File: src/rtl/mwc_pkg.sv
// Shared types and constants for the data-memory write checker.
// Holds the FSM state encoding, failure codes and the table index-width helper.
package mwc_pkg;

    typedef enum logic [1:0] {
        IDLE = 2'd0,
        RUN  = 2'd1,
        PASS = 2'd2,
        FAIL = 2'd3
    } state_t;

    localparam logic [1:0] FC_NONE    = 2'd0;
    localparam logic [1:0] FC_ADDR    = 2'd1;
    localparam logic [1:0] FC_DATA    = 2'd2;
    localparam logic [1:0] FC_TIMEOUT = 2'd3;

    // A one-entry table still needs a one-bit index.
    function automatic int idx_w(input int depth);
        return (depth > 1) ? $clog2(depth) : 1;
    endfunction

endpackage

File: src/rtl/mwc_table.sv
// Expected-store register file: one synchronous write port and every entry
// exposed in parallel so the unordered matcher can scan them all in one cycle.
module mwc_table
    import mwc_pkg::*;
#(
    parameter int AW    = 32,
    parameter int DW    = 32,
    parameter int DEPTH = 8
) (
    input  logic                           clk,
    input  logic                           we,
    input  logic [idx_w(DEPTH)-1:0]        widx,
    input  logic [AW-1:0]                  waddr,
    input  logic [DW-1:0]                  wdata,
    output logic [DEPTH-1:0][AW-1:0]       rd_addr,
    output logic [DEPTH-1:0][DW-1:0]       rd_data
);

    // Contents are deliberately not reset; they are meaningful only after loading.
    always_ff @(posedge clk) begin
        if (we) begin
            rd_addr[widx] <= waddr;
            rd_data[widx] <= wdata;
        end
    end

endmodule

File: config.mk
export PLATFORM = ihp-sg13g2
export DESIGN_NAME = mwc_table
export DESIGN_NICKNAME = d
export VERILOG_FILES = /design/src/rtl/mwc_pkg.sv /design/src/rtl/mwc_table.sv
export SDC_FILE = /design/constraint.sdc
export NUM_CORES = 1
export LEC_CHECK = 0
export BUFFER_PORTS_ARGS = -buffer_cell sg13g2_buf_4
export CAP_MARGIN = 15
export CORE_MARGIN = 20
export CORE_UTILIZATION = 53
export DETAILED_ROUTE_END_ITERATION = 10
export GPL_TIMING_DRIVEN = 0
export PLACE_DENSITY = 0.82
export SLEW_MARGIN = 10
export SYNTH_ARGS = -nofsm -noshare
export SYNTH_HDL_FRONTEND = slang
export SYNTH_SLANG_ARGS = --single-unit
File: constraint.sdc
create_clock -name clk -period 1 [get_ports clk]
set_clock_uncertainty 0.05 [all_clocks]
set_input_delay 0.2 -clock clk [delete_from_list [all_inputs] [get_ports clk]]
set_output_delay 0.2 -clock clk [all_outputs]
set_load 0.02 [all_outputs]
==> results_dict.tcl <==
set metrics [dict create \
    drive_gt1_frac 0.508 \
    metal3_length_um 45100 \
    num_rows 68 \
    switching_power_mw 15.7 \
    taps 0 \
    worst_pin_slew_ns 0.351 \
    start_util 0.542 \
    powerDensity_nw_per_um2 1250 \
    die_area_um2 91600 \
    grt_start_max_net_pins 17 \
    min_period_ns 1.04 \
    cp.required_ns 1.23 \
    drtAntennaViolNets 0 \
    worstSetupPathType "in2reg" \
    netlist.area_leader.share 0.686 \
    synth_largest_area_cell "dfrbpq_1" \
    cp_num_buf_inv 5 \
    layout.nets 2443 \
    final_cell_mix "buf_8, tiehi, mux2_1, dfrbpq_2, buf_1" \
    hold_end "rd_addr[220]" \
    finalHoldViolations 0 \
    multiInputGateArea_um2 9430 \
    die-height_um 303 \
    ios 581 \
    worstReg2RegStart "rd_data[40]" \
    dpl_cell_area_um2 48100 \
    htree_levels 4 \
    drv_slew 0 \
    dp_hpwl_um 70800 \
    finalWirelength_um 109000 \
    crit_path_cell_trace "buf_4, nand2_2, nor3_2, buf_8, buf_4, buf_8, buf_4, mux2_1" \
    syn2layout_area_growth_pct 58.4 \
    worstHoldPathCells 2 \
    combPwrFrac 0.235 \
    design_area_um2 57900 \
    cts.clk_slew.worst_paths_ns 0.03 \
    reg2reg_to "rd_data[40]" \
    topRoutingLayerUsed "Metal5" \
    grt_pass1_vias 13623 \
    p_sw_frac 0.217 \
    grt_first_pass_wirelength_um 130000 \
    clock-sinks 512 \
    maxCapViolCount 0 \
    first_pass_iters 5 \
    grtUsageTotal 0.129 \
    fillerInstances 1576 \
    outcome "complete, but fails checks" \
    rsz0062_at_grt "yes" \
    dr_wl_metal4_um 4040 \
    relSlewSlack 0.860 \
    die_x_um 303 \
    cts_root_buf "buf_8" \
    critPathLaunchType "primary input" \
    clk_path_buf_depth 3 \
    hold_slack_ns 0.0423 \
    drc 0 \
    max_clock_freq_ghz 0.965 \
    n_antenna_cell 0 \
    p_seq_frac 0.514 \
    synth_cells 1160 \
    layout_commonest_cell "buf_8" \
    period_share 1.04 \
    p_leak_nw 1410 \
    clock_power_share 0.251 \
    violations "max-fanout violations, negative setup slack" \
    min_path_type "in2reg" \
    reg2reg_slack_ns 0.37 \
    ff2ff_path_depth 2 \
    numCtsBuffers 81 \
    dpl_worst_slack_ns -0.979 \
    cts_tree "built" \
    place_congestion 0.627 \
    synthTopCellsByArea "dfrbpq_1, mux2_1, buf_8" \
    vias 13916 \
    wl_metal2_um 59400 \
    seqCellArea_um2 26000 \
    vias_per_cell 5.87 \
    hp-start "waddr[28]" \
    ys_ff_latch 512 \
    antenna_found_initial 0 \
    p_int_mw 56.5 \
    yosysSeqAreaShare 0.686 \
    port_buffers 514 \
    overflow 0 \
    cpPeakStageDelay_ns 0.19 \
    insertion_delay_ns 0.40 \
    crit_path_max_fanout 8 \
    avgSynthCellArea_um2 31.5 \
    critical_path_arrival_ns 1.27 \
    fin_ws_ns -0.0359 \
    core-area_um2 67400 \
    yosys_warnings 1 \
    synth_area_um2 36500 \
    routedWlPerCell_um 45.8 \
    drt-initial-drc-count 971 \
    critPathTopFamily "buffers and inverters" \
    end_kind "flip-flop" \
    vdd_ir_drop_max_uv 29400 \
    cp_common_cell "buf_4" \
    slowest_stage "mux2_1" \
    drv_fanout 1 \
    synth_cell_types 18 \
    setup_viol 42 \
]
-- logic make-up (layout without fill, tap and decap cells) --
| logic type | count (synthesis) | count (layout) | synth area share |
|---|---|---|---|
| and+or+nand+nor | 11 | 11 | 0.00348 |
| DFF | 512 | 512 | 0.686 |
| other | 1 | 512 | 0.000199 |
| muxes | 512 | 512 | 0.255 |
| buffers and inverters | 124 | 825 | 0.0554 |
-- per-stage QoR --
| stage | total power [mW] | TNS (ns) | std cells | util |
|---|---|---|---|---|
| 2_1_floorplan | 40.0 | 0 | 1671 | - |
| 5_1_grt | 73.6 | -2.33 | 2372 | 0.859 |
| 3_5_place_dp | 47.4 | -342.12 | 2241 | 0.714 |
| 6_report | 72.2 | -0.657 | 2372 | 0.859 |
| 4_1_cts | 66.6 | 0 | 2323 | 0.793 |
| 3_3_place_gp | 47.0 | -37.32 | 2185 | 0.708 |
-- sequential cells by signal, summed over array words and instances, names as in the netlist --
register,count
rd_addr,256
rd_data,256
-- timing repair --
item / 4_1_cts / 5_1_grt
setup endpoints to repair: 561 / 590
hold buffers: 1 / 0
setup buffers: 0 / 49
pin swaps: 0 / 2
endpoints found under the hold margin: 2 / 0
gates resized for setup: 286 / 788
-- synth_stat cells --
cell / number
nor3_2: 2
inv_1: 2
nand3_1: 2
nor2_1: 1
buf_1: 64
and3_1: 1
buf_16: 12
nor2b_2: 1
nand2_2: 1
buf_4: 9
mux2_2: 8
nand2_1: 1
dfrbpq_1: 512
buf_8: 37
mux2_1: 504
tiehi: 1
nand2b_2: 1
nand4_1: 1
-- worst max-delay path by stage --
| stage | startpoint | end | slack (ns) | cells past startpoint |
|---|---|---|---|---|
| 2_1_floorplan | we | rd_addr[194] | 0.03 | 5 |
| 3_3_place_gp | we | rd_data[220] | -0.15 | 6 |
| 3_5_place_dp | we | rd_addr[135] | -0.98 | 8 |
| 5_1_grt | widx[0] | rd_data[169] | -0.04 | 8 |
| 6_report | we | rd_addr[167] | -0.04 | 8 |
| 4_1_cts | rd_data[139] | rd_data[139] | 0.00003 | 1 |
-- per-layer routing --
layer	global-route usage	vias up
Metal1	-	6354
Metal2	0.315	7073
Metal3	0.209	477
Metal4	0.00328	12
Metal5	0	-
-- power groups by stage --
stage                     clock network, mW  registers [mW]  logic (mW)
final                                  18.1            37.1        16.9
after global routing                   18.7            37.4        17.5
after CTS                              17.7            35.5        13.4
after detailed placement                  0            35.2        12.2
after global placement                    0            35.0        12.0
after floorplan                           0            37.1        2.89
-- final cells by class --
class | instances | share of cell area
Buffer | 122 | 0.0348
Timing Repair Buffer | 620 | 0.226
Sequential cell | 512 | 0.448
Clock buffer | 81 | 0.0631
Multi-Input combinational cell | 523 | 0.163
Inverter | 2 | 0.000188
Tie cell | 512 | 0.0642
(Power assumes the default switching activity.)
